Note: the PDK is modified. The flow below ran on IHP SG13G2 with a modified .lib file, in which the cells' delays, pin capacitances and power were randomly rescaled. The results are therefore not those of the original IHP SG13G2. The other PDK files (.lef, .gds, wire RC) are unchanged.

### config.mk
export PLATFORM = ihp-sg13g2
export DESIGN_NAME = serial_adder_4bits
export DESIGN_NICKNAME = d
export VERILOG_FILES = /design/src/rtl/serial_adder_4bits_pkg.sv /design/src/rtl/serial_adder_4bits_full_adder.sv /design/src/rtl/serial_adder_4bits.sv
export SDC_FILE = /design/constraint.sdc
export NUM_CORES = 1
export LEC_CHECK = 0
export ABC_CLOCK_PERIOD_IN_PS = 1310
export BUFFER_PORTS_ARGS = -buffer_cell sg13g2_buf_4
export CAP_MARGIN = 10
export CORE_MARGIN = 30
export CORE_UTILIZATION = 35
export CTS_CLUSTER_SIZE = 8
export DETAILED_ROUTE_END_ITERATION = 7
export LIB_FILES = /design/modified/sg13g2_stdcell_typ_1p20V_25C.lib
export PLACE_DENSITY = 0.62
export SLEW_MARGIN = 20
export SYNTH_ARGS = -nofsm -noshare
export SYNTH_HDL_FRONTEND = slang
export SYNTH_HIERARCHICAL = 1
export SYNTH_SLANG_ARGS = --single-unit
export TNS_END_PERCENT = 50
### constraint.sdc
create_clock -name clk -period 1.31 [get_ports clk]
set_input_delay 0 -clock clk [delete_from_list [all_inputs] [get_ports clk]]
set_output_delay 0 -clock clk [all_outputs]
set_load 0.005 [all_outputs]
### src/rtl/serial_adder_4bits_pkg.sv
// ---------------------------------------------------------------------------
// serial_adder_pkg
//
// Purpose:
//    Shared definitions for the bit-serial adder lab block. This package holds
//    the controller state type and the default operand width, so the top and
//    any future variants agree on both.
//
// Contents:
//    DEFAULT_WIDTH  default operand width (4)
//    state_t        controller states {IDLE, RUN}
//    countWidth()   helper that sizes the bit-index counter for a given width
// ---------------------------------------------------------------------------
package serial_adder_pkg;

   // Default operand width. The block is characterised at this width only.
   localparam int DEFAULT_WIDTH = 4;

   // IDLE waits for a start request. RUN walks the operand bits LSB first.
   typedef enum logic [0:0] {
      IDLE = 1'b0,
      RUN  = 1'b1
   } state_t;

   // The counter needs enough bits to hold WIDTH-1. It always keeps at least
   // one bit, so a degenerate WIDTH of 1 still gives a legal vector.
   function automatic int countWidth(input int width);
      if (width > 1) begin
         return $clog2(width);
      end
      return 1;
   endfunction

endpackage : serial_adder_pkg

### src/rtl/serial_adder_4bits_full_adder.sv
// ---------------------------------------------------------------------------
// full_adder
//
// Purpose:
//    Single-bit combinational full adder. The serial adder instantiates it
//    exactly once and reuses it for every bit position over successive
//    clocks.
//
// Ports:
//    a   input   1  operand bit A
//    b   input   1  operand bit B
//    ci  input   1  carry in
//    s   output  1  sum bit, a ^ b ^ ci
//    co  output  1  carry out, majority(a, b, ci)
// ---------------------------------------------------------------------------
module full_adder (
   input  logic a,
   input  logic b,
   input  logic ci,
   output logic s,
   output logic co
);

   // The sum is the parity of the three inputs. The carry is set whenever at
   // least two of the three inputs are set.
   always_comb begin
      s  = a ^ b ^ ci;
      co = (a & b) | (a & ci) | (b & ci);
   end

endmodule : full_adder

### src/rtl/serial_adder_4bits.sv
// ---------------------------------------------------------------------------
// serial_adder_4bits
//
// Purpose:
//    Bit-serial adder computing {cout, c} = a + b + cin. It processes one bit
//    per clock, LSB first, through a single full-adder stage and a carry flop.
//    The operands are captured when start is accepted in IDLE. After WIDTH
//    RUN cycles the result is written to c/cout, and done pulses for one
//    cycle. c/cout then hold until the next completion or reset.
//
// Ports:
//    clk    input   1      rising-edge clock
//    rst    input   1      synchronous active-high reset, overrides all
//    start  input   1      request, only looked at while idle
//    a      input   WIDTH  addend A, captured on accept
//    b      input   WIDTH  addend B, captured on accept
//    cin    input   1      carry in, captured on accept
//    busy   output  1      high while a sum is in progress
//    done   output  1      one-cycle strobe, c/cout are new and valid
//    c      output  WIDTH  sum bits
//    cout   output  1      carry out
// ---------------------------------------------------------------------------
module serial_adder_4bits
   import serial_adder_pkg::*;
#(
   parameter int WIDTH = DEFAULT_WIDTH
) (
   input  logic             clk,
   input  logic             rst,
   input  logic             start,
   input  logic [WIDTH-1:0] a,
   input  logic [WIDTH-1:0] b,
   input  logic             cin,
   output logic             busy,
   output logic             done,
   output logic [WIDTH-1:0] c,
   output logic             cout
);

   localparam int CW = countWidth(WIDTH);
   localparam logic [CW-1:0] LAST_BIT = CW'(WIDTH - 1);

   state_t r_state;
   state_t w_stateNext;

   logic [WIDTH-1:0] r_aShift;
   logic [WIDTH-1:0] r_bShift;
   logic [WIDTH-1:0] r_sumShift;
   logic             r_carry;
   logic [CW-1:0]    r_count;

   logic             r_busy;
   logic             r_done;
   logic [WIDTH-1:0] r_c;
   logic             r_cout;

   logic             w_load;
   logic             w_step;
   logic             w_finish;
   logic             w_sumBit;
   logic             w_carryOut;
   logic [WIDTH-1:0] w_sumNext;

   // The single per-bit stage. It always looks at the current LSBs of the two
   // operand shift registers and at the carry left by the previous bit.
   full_adder uStage (
      .a  (r_aShift[0]),
      .b  (r_bShift[0]),
      .ci (r_carry),
      .s  (w_sumBit),
      .co (w_carryOut)
   );

   // The new sum bit enters at the MSB. After WIDTH steps the first bit
   // computed (bit 0) has reached position 0, so the word is in order.
   assign w_sumNext = {w_sumBit, r_sumShift[WIDTH-1:1]};

   // Controller state register. Reset returns to IDLE from anywhere, which
   // also silently aborts a sum in flight.
   always_ff @(posedge clk) begin
      if (rst) begin
         r_state <= IDLE;
      end else begin
         r_state <= w_stateNext;
      end
   end

   // Next-state logic. A start in IDLE begins a sum. RUN stays put until the
   // last bit index has been processed. A start seen during RUN is dropped
   // here, because only the IDLE branch looks at it.
   always_comb begin
      w_stateNext = r_state;
      unique case (r_state)
         IDLE: begin
            if (start) begin
               w_stateNext = RUN;
            end
         end
         RUN: begin
            if (r_count == LAST_BIT) begin
               w_stateNext = IDLE;
            end
         end
         default: begin
            w_stateNext = IDLE;
         end
      endcase
   end

   // Control strobes decoded from the state. load captures the operands,
   // step advances one bit, and finish marks the step that completes the
   // word. The step that finishes also clears busy and raises done.
   always_comb begin
      w_load   = 1'b0;
      w_step   = 1'b0;
      w_finish = 1'b0;
      unique case (r_state)
         IDLE: begin
            w_load = start;
         end
         RUN: begin
            w_step   = 1'b1;
            w_finish = (r_count == LAST_BIT);
         end
         default: begin
            w_load = 1'b0;
         end
      endcase
   end

   // Datapath: operand and sum shift registers, the carry flop and the bit
   // counter. Loading clears the partial sum so stale bits from an earlier
   // word can never leak into the result.
   always_ff @(posedge clk) begin
      if (rst) begin
         r_aShift   <= '0;
         r_bShift   <= '0;
         r_sumShift <= '0;
         r_carry    <= 1'b0;
         r_count    <= '0;
      end else if (w_load) begin
         r_aShift   <= a;
         r_bShift   <= b;
         r_sumShift <= '0;
         r_carry    <= cin;
         r_count    <= '0;
      end else if (w_step) begin
         r_aShift   <= {1'b0, r_aShift[WIDTH-1:1]};
         r_bShift   <= {1'b0, r_bShift[WIDTH-1:1]};
         r_sumShift <= w_sumNext;
         r_carry    <= w_carryOut;
         r_count    <= w_finish ? '0 : r_count + CW'(1);
      end
   end

   // Output registers. c/cout are written only on the finishing step. They
   // therefore stay frozen for the whole RUN and hold their value afterwards.
   // done simply mirrors the finishing step one clock later. busy rises on
   // accept and falls on the finishing step, so it never overlaps done.
   always_ff @(posedge clk) begin
      if (rst) begin
         r_busy <= 1'b0;
         r_done <= 1'b0;
         r_c    <= '0;
         r_cout <= 1'b0;
      end else begin
         r_done <= w_finish;
         if (w_load) begin
            r_busy <= 1'b1;
         end else if (w_finish) begin
            r_busy <= 1'b0;
         end
         if (w_finish) begin
            r_c    <= w_sumNext;
            r_cout <= w_carryOut;
         end
      end
   end

   assign busy = r_busy;
   assign done = r_done;
   assign c    = r_c;
   assign cout = r_cout;

endmodule : serial_adder_4bits

### ihp-sg13g2_excerpts/config.mk
# Some lines of ihp-sg13g2/config.mk
# The design's config.mk overrides what is set with ?=.
export DONT_USE_CELLS += \
sg13g2_lgcp_1 \
sg13g2_sighold \
sg13g2_slgcp_1 \
sg13g2_dfrbp_2
export MIN_ROUTING_LAYER    ?= Metal2
export MAX_ROUTING_LAYER    ?= Metal5
### ihp-sg13g2_excerpts/tech.lef
# Some lines of ihp-sg13g2/lef/sg13g2_tech.lef
LAYER Metal2
  TYPE ROUTING ;
  DIRECTION VERTICAL ;
  PITCH 0.48 ;
  WIDTH 0.20 ;
END Metal2
LAYER Metal3
  TYPE ROUTING ;
  DIRECTION HORIZONTAL ;
  PITCH 0.42 ;
  WIDTH 0.20 ;
END Metal3
LAYER Metal4
  TYPE ROUTING ;
  DIRECTION VERTICAL ;
  PITCH 0.48 ;
  WIDTH 0.20 ;
END Metal4
LAYER Metal5
  TYPE ROUTING ;
  DIRECTION HORIZONTAL ;
  PITCH 0.42 ;
  WIDTH 0.20 ;
END Metal5
# Some lines of ihp-sg13g2/lef/sg13g2_stdcell.lef
SITE CoreSite
  CLASS CORE ;
  SIZE 0.48 BY 3.78 ;
END CoreSite
### ihp-sg13g2_excerpts/setRC.tcl
# Some lines of ihp-sg13g2/setRC.tcl
# Resistance in kohm and capacitance in pF, per um of wire. Final timing uses extracted values instead.
set_layer_rc -layer Metal2 -resistance 2.53519E-03 -capacitance 1.69121E-04
set_layer_rc -layer Metal3 -resistance 1.54329E-03 -capacitance 1.82832E-04
set_layer_rc -layer Metal4 -resistance 6.31424E-04 -capacitance 1.66454E-04
set_layer_rc -layer Metal5 -resistance 6.84051E-04 -capacitance 8.57431E-05
set_wire_rc -signal -resistance 2.07259E-03 -capacitance 1.73072E-04
set_wire_rc -clock -resistance 2.48603E-03 -capacitance 1.44812E-04
### ihp-sg13g2_excerpts/modified/cells.lib
/* Modified .lib (not the original IHP SG13G2 values) */
/* An excerpt, not the whole library; the values are the modified ones that the flow read. It holds,
   for a selection of cell families, the type with the most total area after synthesis of run 1. It
   also covers part of the worst setup path after synthesis of run 1. Some of that path's arcs have
   their delay table, with only the index points near the path's slews and loads. Further tables are
   examples, with their first few index points only. Other cells, attributes and tables are omitted.
   */
/* /design/modified/sg13g2_stdcell_typ_1p20V_25C.lib (modified) */
library (sg13g2_stdcell_typ_1p20V_25C) {
  delay_model : table_lookup;
  capacitive_load_unit (1,pf);
  leakage_power_unit : "1pW";
  time_unit : "1ns";
  voltage_unit : "1V";
  nom_voltage : 1.2;
  power_lut_template (POWER_7x7ds1) {
    variable_1 : input_transition_time;
    variable_2 : total_output_net_capacitance;
  }
  lu_table_template (TIMING_DELAY_7x7ds1) {
    variable_1 : input_net_transition;
    variable_2 : total_output_net_capacitance;
  }
  power_lut_template (passive_POWER_7x1ds1) {
    variable_1 : input_transition_time;
  }
  cell (sg13g2_a21oi_1) {
    area : 9.072;
    cell_leakage_power : 43.5013;
    pin (Y) {
      direction : "output";
      function : "!((A1*A2)+B1)";
      timing () {
        related_pin : "A1";
        timing_sense : negative_unate;
        timing_type : combinational;
        cell_rise (TIMING_DELAY_7x7ds1) {
          index_1 ("0.0186, 0.0966, 0.174");
          index_2 ("0.001, 0.0234");
          values ( \
            "0.0647361, 0.24661", \
            "0.100254, 0.291404", \
            "0.119697, 0.329064" \
          );
        }
      }
      internal_power () {
        related_pin : "B1";
        rise_power (POWER_7x7ds1) {
          index_1 ("0.0186, 0.0966, 0.174");
          index_2 ("0.001, 0.0234, 0.039");
          values ( \
            "0.00213864, 0.00256534, 0.00252598", \
            "0.00208195, 0.00232801, 0.00237381", \
            "0.00222881, 0.00225501, 0.00231175" \
          );
        }
      }
    }
    pin (A1) {
      direction : "input";
      capacitance : 0.0029235;
      rise_capacitance : 0.00289634;
      fall_capacitance : 0.00295066;
    }
    pin (A2) {
      direction : "input";
      capacitance : 0.00295801;
      rise_capacitance : 0.00300295;
      fall_capacitance : 0.00291307;
    }
    pin (B1) {
      direction : "input";
      capacitance : 0.00279194;
      rise_capacitance : 0.00286034;
      fall_capacitance : 0.00272356;
    }
  }
  cell (sg13g2_and2_1) {
    area : 9.072;
    cell_leakage_power : 78.4377;
    pin (X) {
      direction : "output";
      function : "(A*B)";
    }
    pin (A) {
      direction : "input";
      capacitance : 0.00277139;
      rise_capacitance : 0.00277336;
      fall_capacitance : 0.00276941;
    }
    pin (B) {
      direction : "input";
      capacitance : 0.00276437;
      rise_capacitance : 0.00282256;
      fall_capacitance : 0.00270619;
    }
  }
  cell (sg13g2_and3_2) {
    area : 12.7008;
    pin (X) {
      direction : "output";
      function : "(A*B*C)";
      timing () {
        related_pin : "B";
        timing_sense : positive_unate;
        timing_type : combinational;
        cell_rise (TIMING_DELAY_7x7ds1) {
          index_1 ("0.0186, 0.0966, 0.174");
          index_2 ("0.001, 0.0468");
          values ( \
            "0.176797, 0.306664", \
            "0.224233, 0.354679", \
            "0.262039, 0.394635" \
          );
        }
      }
    }
    pin (A) {
      direction : "input";
      capacitance : 0.00278436;
      rise_capacitance : 0.0027803;
      fall_capacitance : 0.00278843;
    }
    pin (B) {
      direction : "input";
      capacitance : 0.00275112;
      rise_capacitance : 0.0028022;
      fall_capacitance : 0.00270003;
    }
    pin (C) {
      direction : "input";
      capacitance : 0.00275535;
      rise_capacitance : 0.0028187;
      fall_capacitance : 0.00269199;
    }
  }
  cell (sg13g2_buf_8) {
    area : 23.5872;
    cell_leakage_power : 477.956;
    pin (X) {
      direction : "output";
      function : "A";
      timing () {
        related_pin : "A";
        timing_sense : positive_unate;
        timing_type : combinational;
        cell_rise (TIMING_DELAY_7x7ds1) {
          index_1 ("0.0186, 0.0966");
          index_2 ("0.001, 0.1872");
          values ( \
            "0.0782186, 0.180195", \
            "0.13115, 0.234773" \
          );
        }
      }
    }
    pin (A) {
      direction : "input";
      capacitance : 0.00916538;
      rise_capacitance : 0.00931847;
      fall_capacitance : 0.00901231;
    }
  }
  cell (sg13g2_dfrbpq_1) {
    area : 48.9888;
    cell_leakage_power : 224.627;
    pin (Q) {
      direction : "output";
      function : "IQ";
      timing () {
        related_pin : "CLK";
        timing_sense : non_unate;
        timing_type : rising_edge;
        cell_rise (TIMING_DELAY_7x7ds1) {
          index_1 ("0.0186, 0.0966, 0.174");
          index_2 ("0.001, 0.0234");
          values ( \
            "0.250099, 0.35449", \
            "0.310213, 0.415523", \
            "0.351283, 0.4564" \
          );
        }
      }
    }
    pin (CLK) {
      direction : "input";
      capacitance : 0.00224344;
      rise_capacitance : 0.00240517;
      fall_capacitance : 0.00205475;
      internal_power () {
        rise_power (passive_POWER_7x1ds1) {
          index_1 ("0.0186, 0.0966");
          values ( \
            "0.0114887, 0.0110869" \
          );
        }
      }
    }
    pin (D) {
      direction : "input";
      capacitance : 0.00114989;
      rise_capacitance : 0.00114172;
      fall_capacitance : 0.00115807;
    }
    pin (RESET_B) {
      direction : "input";
      capacitance : 0.00412019;
      rise_capacitance : 0.00412824;
      fall_capacitance : 0.00411349;
    }
    ff (IQ,IQN) {
      clear : "RESET_B'";
      clocked_on : "CLK";
      next_state : "D";
    }
  }
  cell (sg13g2_inv_2) {
    area : 7.2576;
    cell_leakage_power : 59.1993;
    pin (Y) {
      direction : "output";
      function : "!(A)";
      timing () {
        related_pin : "A";
        timing_sense : negative_unate;
        timing_type : combinational;
        cell_rise (TIMING_DELAY_7x7ds1) {
          index_1 ("0.0186, 0.0966, 0.174");
          index_2 ("0.001, 0.0468");
          values ( \
            "0.0239616, 0.112965", \
            "0.0451091, 0.169799", \
            "0.0553775, 0.214541" \
          );
        }
      }
    }
    pin (A) {
      direction : "input";
      capacitance : 0.00578838;
      rise_capacitance : 0.00589193;
      fall_capacitance : 0.00568482;
    }
  }
  cell (sg13g2_mux2_1) {
    area : 18.144;
    cell_leakage_power : 177.364;
    pin (X) {
      direction : "output";
      function : "(!S*A0)+(S*A1)";
      timing () {
        related_pin : "A0";
        timing_sense : positive_unate;
        timing_type : combinational;
        cell_rise (TIMING_DELAY_7x7ds1) {
          index_1 ("0.0186, 0.0966");
          index_2 ("0.001, 0.0234, 0.039");
          values ( \
            "0.143083, 0.270982, 0.351376", \
            "0.207401, 0.335903, 0.416471" \
          );
        }
      }
    }
    pin (A0) {
      direction : "input";
      capacitance : 0.00211322;
      rise_capacitance : 0.00214549;
      fall_capacitance : 0.00208094;
    }
    pin (A1) {
      direction : "input";
      capacitance : 0.0021923;
      rise_capacitance : 0.00222444;
      fall_capacitance : 0.00216016;
    }
    pin (S) {
      direction : "input";
      capacitance : 0.00383824;
      rise_capacitance : 0.00387341;
      fall_capacitance : 0.00380306;
    }
  }
  cell (sg13g2_nand2_1) {
    area : 7.2576;
    cell_leakage_power : 60.9342;
    pin (Y) {
      direction : "output";
      function : "!(A*B)";
      timing () {
        related_pin : "B";
        timing_sense : negative_unate;
        timing_type : combinational;
        cell_fall (TIMING_DELAY_7x7ds1) {
          index_1 ("0.0186, 0.0966");
          index_2 ("0.001, 0.0234");
          values ( \
            "0.0375152, 0.137147", \
            "0.063873, 0.176614" \
          );
        }
      }
      internal_power () {
        related_pin : "B";
        rise_power (POWER_7x7ds1) {
          index_1 ("0.0186, 0.0966");
          index_2 ("0.001, 0.0234, 0.039");
          values ( \
            "0.00163043, 0.00175375, 0.00173312", \
            "0.00150292, 0.00163996, 0.00164431" \
          );
        }
      }
    }
    pin (A) {
      direction : "input";
      capacitance : 0.00303023;
      rise_capacitance : 0.00307402;
      fall_capacitance : 0.00298643;
    }
    pin (B) {
      direction : "input";
      capacitance : 0.00312703;
      rise_capacitance : 0.00325083;
      fall_capacitance : 0.00300321;
    }
  }
  cell (sg13g2_nor2_1) {
    area : 7.2576;
    cell_leakage_power : 67.168;
    pin (Y) {
      direction : "output";
      function : "!(A+B)";
      timing () {
        related_pin : "A";
        timing_sense : negative_unate;
        timing_type : combinational;
        cell_rise (TIMING_DELAY_7x7ds1) {
          index_1 ("0.0186, 0.0966, 0.174");
          index_2 ("0.001, 0.0234, 0.039");
          values ( \
            "0.0557907, 0.22998, 0.349386", \
            "0.0872621, 0.271373, 0.391181", \
            "0.104362, 0.307491, 0.428827" \
          );
        }
      }
    }
    pin (A) {
      direction : "input";
      capacitance : 0.00273661;
      rise_capacitance : 0.00271096;
      fall_capacitance : 0.00276226;
    }
    pin (B) {
      direction : "input";
      capacitance : 0.00262715;
      rise_capacitance : 0.00269349;
      fall_capacitance : 0.00256081;
    }
  }
  cell (sg13g2_o21ai_1) {
    area : 9.072;
    cell_leakage_power : 82.316;
    pin (Y) {
      direction : "output";
      function : "!((A1+A2)*B1)";
      timing () {
        related_pin : "A1";
        timing_sense : negative_unate;
        timing_type : combinational;
        cell_rise (TIMING_DELAY_7x7ds1) {
          index_1 ("0.0186, 0.0966");
          index_2 ("0.001, 0.0234");
          values ( \
            "0.0681783, 0.2281", \
            "0.0972553, 0.261153" \
          );
        }
      }
    }
    pin (A1) {
      direction : "input";
      capacitance : 0.0030344;
      rise_capacitance : 0.00311776;
      fall_capacitance : 0.00295103;
    }
    pin (A2) {
      direction : "input";
      capacitance : 0.00300654;
      rise_capacitance : 0.00317479;
      fall_capacitance : 0.00283829;
    }
    pin (B1) {
      direction : "input";
      capacitance : 0.00288867;
      rise_capacitance : 0.00296966;
      fall_capacitance : 0.00280768;
    }
  }
  cell (sg13g2_tiehi) {
    area : 7.2576;
    cell_leakage_power : 38.3236;
    pin (L_HI) {
      direction : "output";
      function : "1";
    }
  }
  cell (sg13g2_xnor2_1) {
    area : 14.5152;
    cell_leakage_power : 111.017;
    pin (Y) {
      direction : "output";
      function : "!(A^B)";
      timing () {
        related_pin : "A";
        timing_sense : non_unate;
        timing_type : combinational;
        cell_rise (TIMING_DELAY_7x7ds1) {
          index_1 ("0.0186, 0.0966, 0.174");
          index_2 ("0.001, 0.0234");
          values ( \
            "0.0766985, 0.262845", \
            "0.115532, 0.308202", \
            "0.139657, 0.347377" \
          );
        }
      }
    }
    pin (A) {
      direction : "input";
      capacitance : 0.00539692;
      rise_capacitance : 0.00542878;
      fall_capacitance : 0.00536506;
    }
    pin (B) {
      direction : "input";
      capacitance : 0.00488478;
      rise_capacitance : 0.00490523;
      fall_capacitance : 0.00486433;
    }
  }
}
(results with the modified .lib)
The excerpt's cells in the synthesized netlist of run 1
instances and area
  cell                          number  area of all instances (µm²)
  dfrbpq_1                      22      1077.8
  nand2_1                       29      210.5
  a21oi_1                       16      145.2
  mux2_1                        7       127.0
  buf_8                         3       70.8
  nor2_1                        5       36.3
  xnor2_1                       2       29.0
  and2_1                        2       18.1
  o21ai_1                       2       18.1
  and3_2                        1       12.7
  inv_2                         1       7.3
  tiehi                         1       7.3
  types not in the excerpt (8)  18      186.9
  total                         109     1946.9

Worst setup path after synthesis of run 1, arc by arc
Ideal clock, no wire load.

start of the path
  path type = reg2reg
  launch clock arrival = 0.0000 ns

arc by arc
  cell      timing arc  transitions   input transition (ns)  fanout  output load (pF)  arc delay (ns)
  dfrbpq_1  CLK to Q    rise to rise  0.0000                 1       0.0093            0.2744
  buf_8     A to X      rise to rise  0.0785                 9       0.0290            0.1344
  and3_2    B to X      rise to rise  0.0427                 6       0.0190            0.2425
  nand2_1   B to Y      rise to fall  0.0958                 1       0.0030            0.0734
  a21oi_1   A1 to Y     fall to rise  0.0540                 1       0.0011            0.0820

end of the path
  arrival = 0.8068 ns
  data required time = 1.0936 ns
  path slack = 0.2868 ns

(results with the modified .lib)
==> reports/results.tsv, run 1 <==
stage	metric	value	unit
setup_path	critPathMaxFanout	8	
sta	skew	0.00694	ns
floorplan	initial_utilization	36.7	%
drt	detail_route.wl_per_cell	21.6	um
setup_path	critPathLaunchType	flop	
clock_tree	clk_latency	0.28	ns
setup_path	critPathSlowestCell	dfrbpq_2	
synthesis	synth_comb_area_leader	simple AND/OR/NAND/NOR gates	
sta	clock.fmax	851	MHz
sta	report.final.setup_viol	0	
run	cap_violations	0	
setup_path	crit_chain	buf_1 > nor2_1 > a21oi_1 > nor2_1	
synthesis	synth_cell_types	20	
clock_tree	postCtsSetupBuffers	0	
setup_path	criticalPathCategory	reg -> reg	
drt	vias	794	
synthesis	synth_top_area_share	55.4	%
drt	viasPerCell	5.06	
drt	routed_wl	3400	um
clock_tree	clock-sinks	22	
drt	postRouteAntennaNets	0	
global_routing	overflow	0	
pwr	leakage	0.123	uW
drt	dr.pass1.iters	4	
synthesis	avgSynthCellArea	17.9	um^2
placement	globalplace.congestion	0.478	
drt	route.metal3.wl	1260	um
final_layout	n_fill_cell	325	
placement	hpwlAfterDp	2630	um
sta	fin_tns_setup	0	ns
drt	first_iter_violations	18	
synthesis	synthCells	109	
synthesis	netlist_area	1950	um^2
sta	hold_violations	0	
status	status	completed	
floorplan	rows	19	
sta	whs	0.0528	ns
drt	wl_metal2	2110	um
sta	min_period	1.18	ns
clock_tree	cts_htree_levels	2	
clock_tree	cts_inserted_buffers	5	
synthesis	synth_ff_type	dfrbpq_1	
synthesis	synth_seq_area_share	55.4	%
final_layout	area_growth	25.3	%
drt	drc	0	
synthesis	synthMuxAreaShare	6.52	%
synthesis	synth_compound_area_share	12.1	%
final_layout	antenna_cells	0	
clock_tree	clkTransAtPathRegs	0.06	ns
final_layout	final_area	2440	um^2
floorplan	die_h	135	um
synthesis	ys_top_cells_by_area	dfrbpq_1 55%, nand2_1 11%, a21oi_1 7.5%	
global_routing	grt_util_all_layers	2.71	%
sta	rsz0062_at_grt	no	
global_routing	grt_antenna_before_repair	0	
setup_path	cp_data_arrival_time	1.26	ns
clock_tree	cts_tree	done	
floorplan	coreArea	5310	um^2
pwr	power.density	564	nW/um^2
synthesis	synthSimpleGateAreaFrac	18.6	%
final_layout	nets	169	
floorplan	tap_cells	0	
global_routing	first_global_vias	835	
setup_path	end_kind	flop	
sta	period_share	89.7	%
final_layout	seq_area	1080	um^2
setup_path	critPathMostFrequentCell	nor2_1	
floorplan	die_w	135	um
final_layout	multi_input_area	755	um^2
sta	max_slew_margin	88.8	%
synthesis	yosysWarnings	4	
synthesis	ys_seq_elements	22	
sta	drv_fanout	0	
setup_path	required	1.40	ns
sta	drv_slew	0	
worst_hold_path	hp-class	in -> reg	
synthesis	synth_top_cell_by_area	dfrbpq_1	
global_routing	grt_pass1_wl	5230	um
placement	placed_cell_area	2340	um^2
floorplan	ios	19	
clock_tree	cts-root-buf	buf_4	
clock_tree	clockBufferDepth	2	
pwr	irDropWorstVdd	0.00334	V
setup_path	max_stage_delay	0.37	ns
drt	dr_wl_metal4	31	um
synthesis	synth-xor-area-share	1.49	%
placement	numPortBuffers	18	
global_routing	grt_max_degree	9	
floorplan	dieArea	18100	um^2
sta	worst_slew_pin_slew	0.280	ns
final_layout	drive_above_1_share	21.0	%
-- power by group --
| group | switching, uW | total, uW | internal, uW |
|---|---|---|---|
| clock network | 145 | 289 | 144 |
| logic | 47.7 | 103 | 55.4 |
| registers | 13.4 | 983 | 970 |
-- logic make-up (layout without fill, tap and decap cells) --
family,count (synthesis),in the layout
AO/OA/AOI/OAI,23,23
flip-flops,22,22
AND/OR/NAND/NOR,46,46
buffers and inverters,8,35
multiplexers,7,7
XOR/XNOR,2,2
other,1,22
-- cell usage after synthesis (2+ instances only) --
cell type / instances
buf_1: 2
and2_1: 2
xnor2_1: 2
nor2_1: 5
nand2_1: 29
dfrbpq_1: 22
a21oi_2: 5
o21ai_1: 2
a21oi_1: 16
nand3_1: 4
mux2_1: 7
nor3_1: 3
buf_8: 3
-- final cells by class --
class,count,share of cell area [%]
Clock buffer,7,3.57
Inverter,2,0.520
Multi-Input combinational cell,78,30.9
Sequential cell,22,44.2
Tie cell,22,6.54
Timing Repair Buffer,26,14.2
-- timing repair --
item / CTS / global route
setup endpoints to repair: 0 / 1
endpoints found under the hold margin: 3 / 0
resized for setup: 0 / 1
hold buffers: 1 / 0
-- registers in the layout, indices dropped and copies added, names as in the netlist --
signal / count
busy: 1
c: 4
cout: 1
done: 1
r_aShift: 4
r_bShift: 4
r_carry: 1
r_count: 2
r_state: 1
r_sumShift: 3
-- worst paths after layout --
path	startpoint	to	slack (ns)	depth (start not counted)
worst min-delay path	a[3]	r_aShift[3]$_SDFFE_PP0P_	0.05	4
worst min register to register	r_bShift[2]$_SDFFE_PP0P_	r_bShift[1]$_SDFFE_PP0P_	0.48	2
worst max-delay path	r_state$_SDFF_PP0_	r_count[0]$_SDFFE_PP0P_	0.13	4
worst max register to register	r_state$_SDFF_PP0_	r_count[0]$_SDFFE_PP0P_	0.13	4
-- placed cells by master (no fill, tap or decap), types with 2 or more instances in the layout --
cell      count
tiehi        22
a21oi_2       5
xnor2_1       2
nor3_1        3
dfrbpq_1     21
buf_4        23
nand2_1      29
and2_1        2
buf_1         7
nand3_1       4
o21ai_1       2
a21oi_1      16
nor2_1        5
mux2_1        7
-- metrics by stage --
step           power [uW]  utilization [%]  cells  setup slack (ns)
6_report             1380             46.0    157             0.135
5_1_grt              1420             46.0    157            0.0365
4_1_cts              1380             45.9    157            0.0898
3_5_place_dp         1100             44.0    149             0.120
3_3_place_gp         1100             44.0    149             0.183
2_1_floorplan        1070                -    130             0.287
-- critical path: cells and delay by family (launching register included) --
family / cells / cell delay [ns]
buffers and inverters: 1 / 0.20
AND/OR/NAND/NOR: 2 / 0.27
AO/OA/AOI/OAI: 1 / 0.15
flip-flops: 1 / 0.37
-- routing by layer --
metal	vias up	track usage [%]	share of wire (%)
Metal1	453	-	-
Metal3	6	3.66	37
Metal2	335	7.66	62
Metal5	-	0	0
Metal4	0	0	0.91
Note: power is estimated with default switching activity, not from simulation.
==> run 2: changes to the inputs <==
Settings changed: ABC_CLOCK_PERIOD_IN_PS 1310 to 1100.
Clock period 1.31 ns to 1.1 ns, I/O delays scaled along.
(results with the modified .lib)
==> reports/results.tsv, run 2 (same netlist as run 1, synthesis figures left out) <==
stage	metric	value	unit	change
setup_path	r2r-start	r_state$_SDFF_PP0_		
clock_tree	clk_latency	0.28	ns	about the same
setup_path	critPathLaunchType	flop		
clock_tree	cts-root-buf	buf_4		
global_routing	grt_pass1_wl	5670	um	+8.3%
sta	min_period	1.12	ns	-0.0564 ns
pwr	swShare	14.7	%	-0.27 points
pwr	combPwrFrac	9.3	%	+1.8 points
setup_path	r2r_end	r_sumShift[1]$_SDFFE_PP0P_		
clock_tree	cts_inserted_buffers	5		unchanged
setup_path	worstSetupStartpoint	r_state$_SDFF_PP0_		
sta	period_share	102	%	+12 points
drt	detail_route.wl_per_cell	21.1	um	-2.5%
pwr	sequentialPowerShare	70.6	%	-0.9 points
drt	route.metal3.wl	1290	um	+1.8%
setup_path	criticalPathCategory	reg -> reg		
final_layout	drive_above_1_share	28.6	%	+7.6 points
setup_path	reg2reg_depth	5		+1
placement	dp.cells	159		+6.7%
setup_path	rrSetupSlack	-0.02	ns	-0.15 ns
placement	globalplace.congestion	0.478		+0.13%
sta	drv_fanout	0		unchanged
placement	hpwlAfterDp	2810	um	+6.9%
pwr	leakage	0.116	uW	-5.5%
drt	routed_wl	3550	um	+4.3%
sta	rsz0062_at_grt	yes		
pwr	power.density	631	nW/um^2	+12%
floorplan	ios	19		unchanged
global_routing	grt_max_degree	9		unchanged
pwr	irDropWorstVdd	0.00406	V	+22%
drt	dr.pass1.iters	4		unchanged
pwr	p_clk_share	20.1	%	-0.9 points
drt	drc	0		unchanged
drt	wl_metal2	2230	um	+6.0%
worst_hold_path	hold_end	r_bShift[3]$_SDFFE_PP0P_		
placement	numPortBuffers	18		unchanged
worst_hold_path	hp-class	in -> reg		
sta	drv_slew	0		unchanged
clock_tree	clockBufferDepth	2		unchanged
setup_path	critPathMaxFanout	7		-1
clock_tree	cts_htree_levels	2		unchanged
drt	first_iter_violations	40		+22
worst_hold_path	min-delay-start	b[3]		
final_layout	n_fill_cell	323		-0.62%
sta	max_slew_margin	92.1	%	+3.3 points
global_routing	overflow	0		unchanged
final_layout	area_growth	35.1	%	
drt	postRouteAntennaNets	0		unchanged
floorplan	coreArea	5310	um^2	unchanged
sta	hold_violations	0		unchanged
sta	report.final.setup_viol	6		+6
sta	worst_slew_pin_slew	0.197	ns	-0.0822 ns
clock_tree	cts_tree	done		
status	status	finished, violations left		
pwr	switchingPower	244	uW	+19%
global_routing	grt_antenna_before_repair	0		unchanged
final_layout	fin_util	49.6	%	+3.6 points
floorplan	die_h	135	um	unchanged
final_layout	antenna_cells	0		unchanged
setup_path	cp_data_arrival_time	1.18	ns	-0.08 ns
global_routing	grt_util_all_layers	2.87	%	+0.15 points
setup_path	end_kind	flop		
clock_tree	clkTransAtPathRegs	0.06	ns	about the same
global_routing	first_global_vias	896		+7.3%
floorplan	tap_cells	0		unchanged
final_layout	instances_no_fill	168		+7.0%
final_layout	multi_input_area	782	um^2	+3.6%
worst_hold_path	holdPathStages	4		unchanged
pwr	total_power	1660	uW	+21%
floorplan	die_w	135	um	unchanged
sta	clock.fmax	894	MHz	+5.0%
final_layout	final_common_cell	nand2_1		
placement	pre_cts_slack	-0.0735	ns	-0.193 ns
clock_tree	clock-sinks	22		unchanged
final_layout	nets	180		+6.5%
floorplan	dieArea	18100	um^2	unchanged
drt	viasPerCell	5.04		-0.31%
sta	setup_slack	-0.0188	ns	-0.154 ns
run	cap_violations	0		unchanged
floorplan	rows	19		unchanged
drt	dr_wl_metal4	28	um	-9.7%
sta	skew	0.00769	ns	+0.000750 ns
final_layout	seq_area	1080	um^2	+0.34%
setup_path	required	1.16	ns	-0.24 ns
floorplan	initial_utilization	36.7	%	unchanged
drt	vias	847		+6.7%
status	violations	setup timing		
pwr	p_int	1420	uW	+21%
final_layout	mostFrequentLayoutCells	28 x nand2_1, 24 x buf_4, 22 x tiehi, 19 x dfrbpq_1, 13 x a21oi_1		
run 2: worst max-delay path by stage:
stage / to / depth (start not counted)
2_1_floorplan: c[3]$_SDFFE_PP0P_ / 4
3_3_place_gp: c[3]$_SDFFE_PP0P_ / 3
3_5_place_dp: c[3]$_SDFFE_PP0P_ / 3
4_1_cts: c[3]$_SDFFE_PP0P_ / 3
5_1_grt: r_sumShift[3]$_SDFFE_PP0P_ / 4
6_report: r_sumShift[1]$_SDFFE_PP0P_ / 5
run 2: layout make-up:
class	count	share of cell area, %
Inverter	2	0.621
Clock buffer	7	3.31
Sequential cell	22	41.2
Timing Repair Buffer	37	19.1
Tie cell	22	6.07
Multi-Input combinational cell	78	29.7
run 2: stage by stage:
step / TNS, ns / hold WS, ns / area (um^2)
3_5_place_dp: -0.580 / 0.229 / 2410
3_3_place_gp: -0.336 / 0.226 / 2410
4_1_cts: -0.0139 / 0.0551 / 2530
5_1_grt: -1.01 / 0.0730 / 2630
2_1_floorplan: 0 / 0.0883 / 2100
6_report: -0.0494 / 0.0616 / 2630
run 2: what timing repair did:
action	CTS	global route
gates resized for setup	6	13
cloned	0	0
endpoints found under the setup margin	13	15
pin swaps	1	1
setup buffers	0	1
hold endpoints to repair	1	0
hold buffers	1	0
run 2: per-layer routing:
metal   vias up  share of wire (%)  GRT usage (%)
Metal5        -                  0              0
Metal4        0               0.79              0
Metal3        8                 36           3.94
Metal2      359                 63           8.00
Metal1      480                  -              -
run 2: worst max-delay path: stages (launching register included):
cell,delay [ns]
dfrbpq_2,0.37
buf_2,0.17
inv_4,0.06
buf_8,0.12
nand3_1,0.07
a21oi_1,0.11
run 2: power by group through the flow:
stage               clock network (uW)  logic [uW]  registers (uW)
CTS                                345         136            1170
detailed placement                   0         131            1190
floorplan                            0        88.7            1180
global placement                     0         126            1190
global route                       375         170            1170
finish                             333         155            1170
==> run 3: changes to the inputs <==
Settings changed: CORE_MARGIN 30 to 20.
(results with the modified .lib)
==> reports/results.tsv, run 3 (same netlist as run 1, synthesis figures left out) <==
stage	metric	value	unit	change
sta	period_share	99.2	%	-2.5 points
final_layout	final_common_cell	nand2_1		
drt	dr.pass1.iters	4		unchanged
setup_path	critPathSlowestCell	dfrbpq_2		
placement	globalplace.congestion	0.466		-2.6%
floorplan	ios	19		unchanged
clock_tree	clockBufferDepth	2		unchanged
drt	route.metal3.wl	1240	um	-3.3%
floorplan	tap_cells	0		unchanged
floorplan	dieArea	13100	um^2	-28%
sta	min_period	1.09	ns	-0.0272 ns
drt	wl_metal2	1960	um	-12%
run	cap_violations	0		unchanged
pwr	power.density	641	nW/um^2	+1.6%
drt	detail_route.wl_per_cell	19.7	um	-6.6%
clock_tree	cts_htree_levels	2		unchanged
pwr	leakage	0.120	uW	+3.5%
drt	drc	0		unchanged
drt	routed_wl	3230	um	-8.8%
placement	dp.cells	155		-2.5%
sta	report.final.setup_viol	0		-6
drt	postRouteAntennaNets	0		unchanged
global_routing	grt_util_all_layers	3.72	%	+0.85 points
setup_path	cp_data_arrival_time	1.15	ns	-0.03 ns
placement	pre_cts_slack	-0.0801	ns	-0.00669 ns
setup_path	criticalPathCategory	reg -> reg		
floorplan	die_h	115	um	-15%
global_routing	grt_pass1_wl	5170	um	-8.8%
global_routing	grt_antenna_before_repair	0		unchanged
clock_tree	cts-root-buf	buf_4		
worst_hold_path	hp-class	in -> reg		
final_layout	drive_above_1_share	28.0	%	-0.52 points
sta	fin_tns_setup	0	ns	+0.0494 ns
global_routing	grt_max_degree	9		unchanged
sta	setup_slack	0.00845	ns	+0.0272 ns
final_layout	antenna_cells	0		unchanged
final_layout	area_growth	31.7	%	
setup_path	critPathMostFrequentCell	xnor2_1		
placement	hpwlAfterDp	2530	um	-9.7%
drt	vias	835		-1.4%
floorplan	rows	19		unchanged
setup_path	cp_top_family	flip-flops		
floorplan	coreArea	5340	um^2	+0.65%
sta	rsz0062_at_grt	yes		
setup_path	critPathMaxFanout	3		-4
drt	viasPerCell	5.09		+0.99%
floorplan	die_w	115	um	-15%
global_routing	first_global_vias	864		-3.6%
sta	max_slew_margin	92.1	%	about the same
setup_path	end_kind	flop		
clock_tree	clkTransAtPathRegs	0.06	ns	about the same
status	status	completed		
global_routing	overflow	0		unchanged
sta	worst_slew_pin_slew	0.197	ns	-0.0000219 ns
setup_path	required	1.16	ns	about the same
sta	drv_fanout	0		unchanged
drt	dr_wl_metal4	27	um	-3.6%
clock_tree	clk_latency	0.28	ns	about the same
clock_tree	clock-sinks	22		unchanged
sta	skew	0.00735	ns	-0.000344 ns
final_layout	fin_util	48.0	%	-1.6 points
floorplan	initial_utilization	36.4	%	-0.24 points
clock_tree	cts_inserted_buffers	5		unchanged
final_layout	nets	176		-2.2%
sta	whs	0.0486	ns	-0.0129 ns
setup_path	path_buf_inv	0		-3
setup_path	crit_chain	xnor2_1 > xnor2_1 > nand2_1 > a21oi_1		
pwr	irDropWorstVdd	0.00368	V	-9.5%
drt	first_iter_violations	29		-28%
clock_tree	cts_tree	done		
sta	clock.fmax	916	MHz	+2.5%
final_layout	instances_no_fill	164		-2.4%
sta	hold_violations	0		unchanged
placement	numPortBuffers	18		unchanged
final_layout	mostFrequentLayoutCells	29 x nand2_1, 24 x buf_4, 22 x tiehi, 19 x dfrbpq_1, 13 x a21oi_1		
setup_path	critPathLaunchType	flop		
sta	drv_slew	0		unchanged
setup_path	max_stage_delay	0.35	ns	-0.02 ns
## run 3: cell count changes in the layout (fill, tap and decap cells not counted)
| cell | before | now |
|---|---|---|
| inv_2 | 0 | 1 |
| nand2_2 | 1 | 0 |
| buf_2 | 3 | 4 |
| inv_4 | 1 | 0 |
| nand2_1 | 28 | 29 |
| buf_8 | 5 | 3 |
| buf_1 | 11 | 8 |
## run 3: final cells by class
cell class	instances	area, um^2
inverter	2	12.7
clock buffer	7	87.1
multi-input combinational	78	778
tie	22	160
sequential	22	1080
fill	326	2780
timing repair buffer	33	443
## run 3: path summary, 6_finish.rpt
kind	startpoint	cells after the start	slack, ns	endpoint
min reg2reg	cout$_SDFFE_PP0P_	2	0.48	cout$_SDFFE_PP0P_
max reg2reg	r_bShift[0]$_SDFFE_PP0P_	4	0.008	r_sumShift[3]$_SDFFE_PP0P_
min	start	3	0.05	busy$_SDFFE_PP0P_
max	r_bShift[0]$_SDFFE_PP0P_	4	0.008	r_sumShift[3]$_SDFFE_PP0P_
## run 3: stage by stage
step	cell area (um^2)	total power [uW]
final	2560	1640
after global routing	2560	1700
after CTS	2510	1650
after detailed placement	2390	1310
after global placement	2390	1310
after floorplan	2100	1270
## run 3: power by group
part	internal, uW	total (uW)	switching [uW]
clock	172	330	158
sequential	1160	1170	15.0
combinational	77.3	141	63.3
## run 3: timing repair
action / in CTS / in global routing
pin swaps: 0 / 2
setup buffers: 0 / 1
gates resized for setup: 7 / 7
setup endpoints to repair: 18 / 13
hold buffers: 1 / 0
hold endpoints to repair: 4 / 0
## run 3: tightest hold or removal path, stage by stage
cell and delay (ns):
buf_4 0.11, o21ai_1 0.10, a21oi_1 0.07
## run 3: layer usage
| layer | global-route usage [%] | part of all wire (%) | up-vias |
|---|---|---|---|
| Metal3 | 5.49 | 38 | 8 |
| Metal5 | 0 | 0 | - |
| Metal1 | - | - | 472 |
| Metal4 | 0 | 0.84 | 0 |
| Metal2 | 9.94 | 61 | 355 |
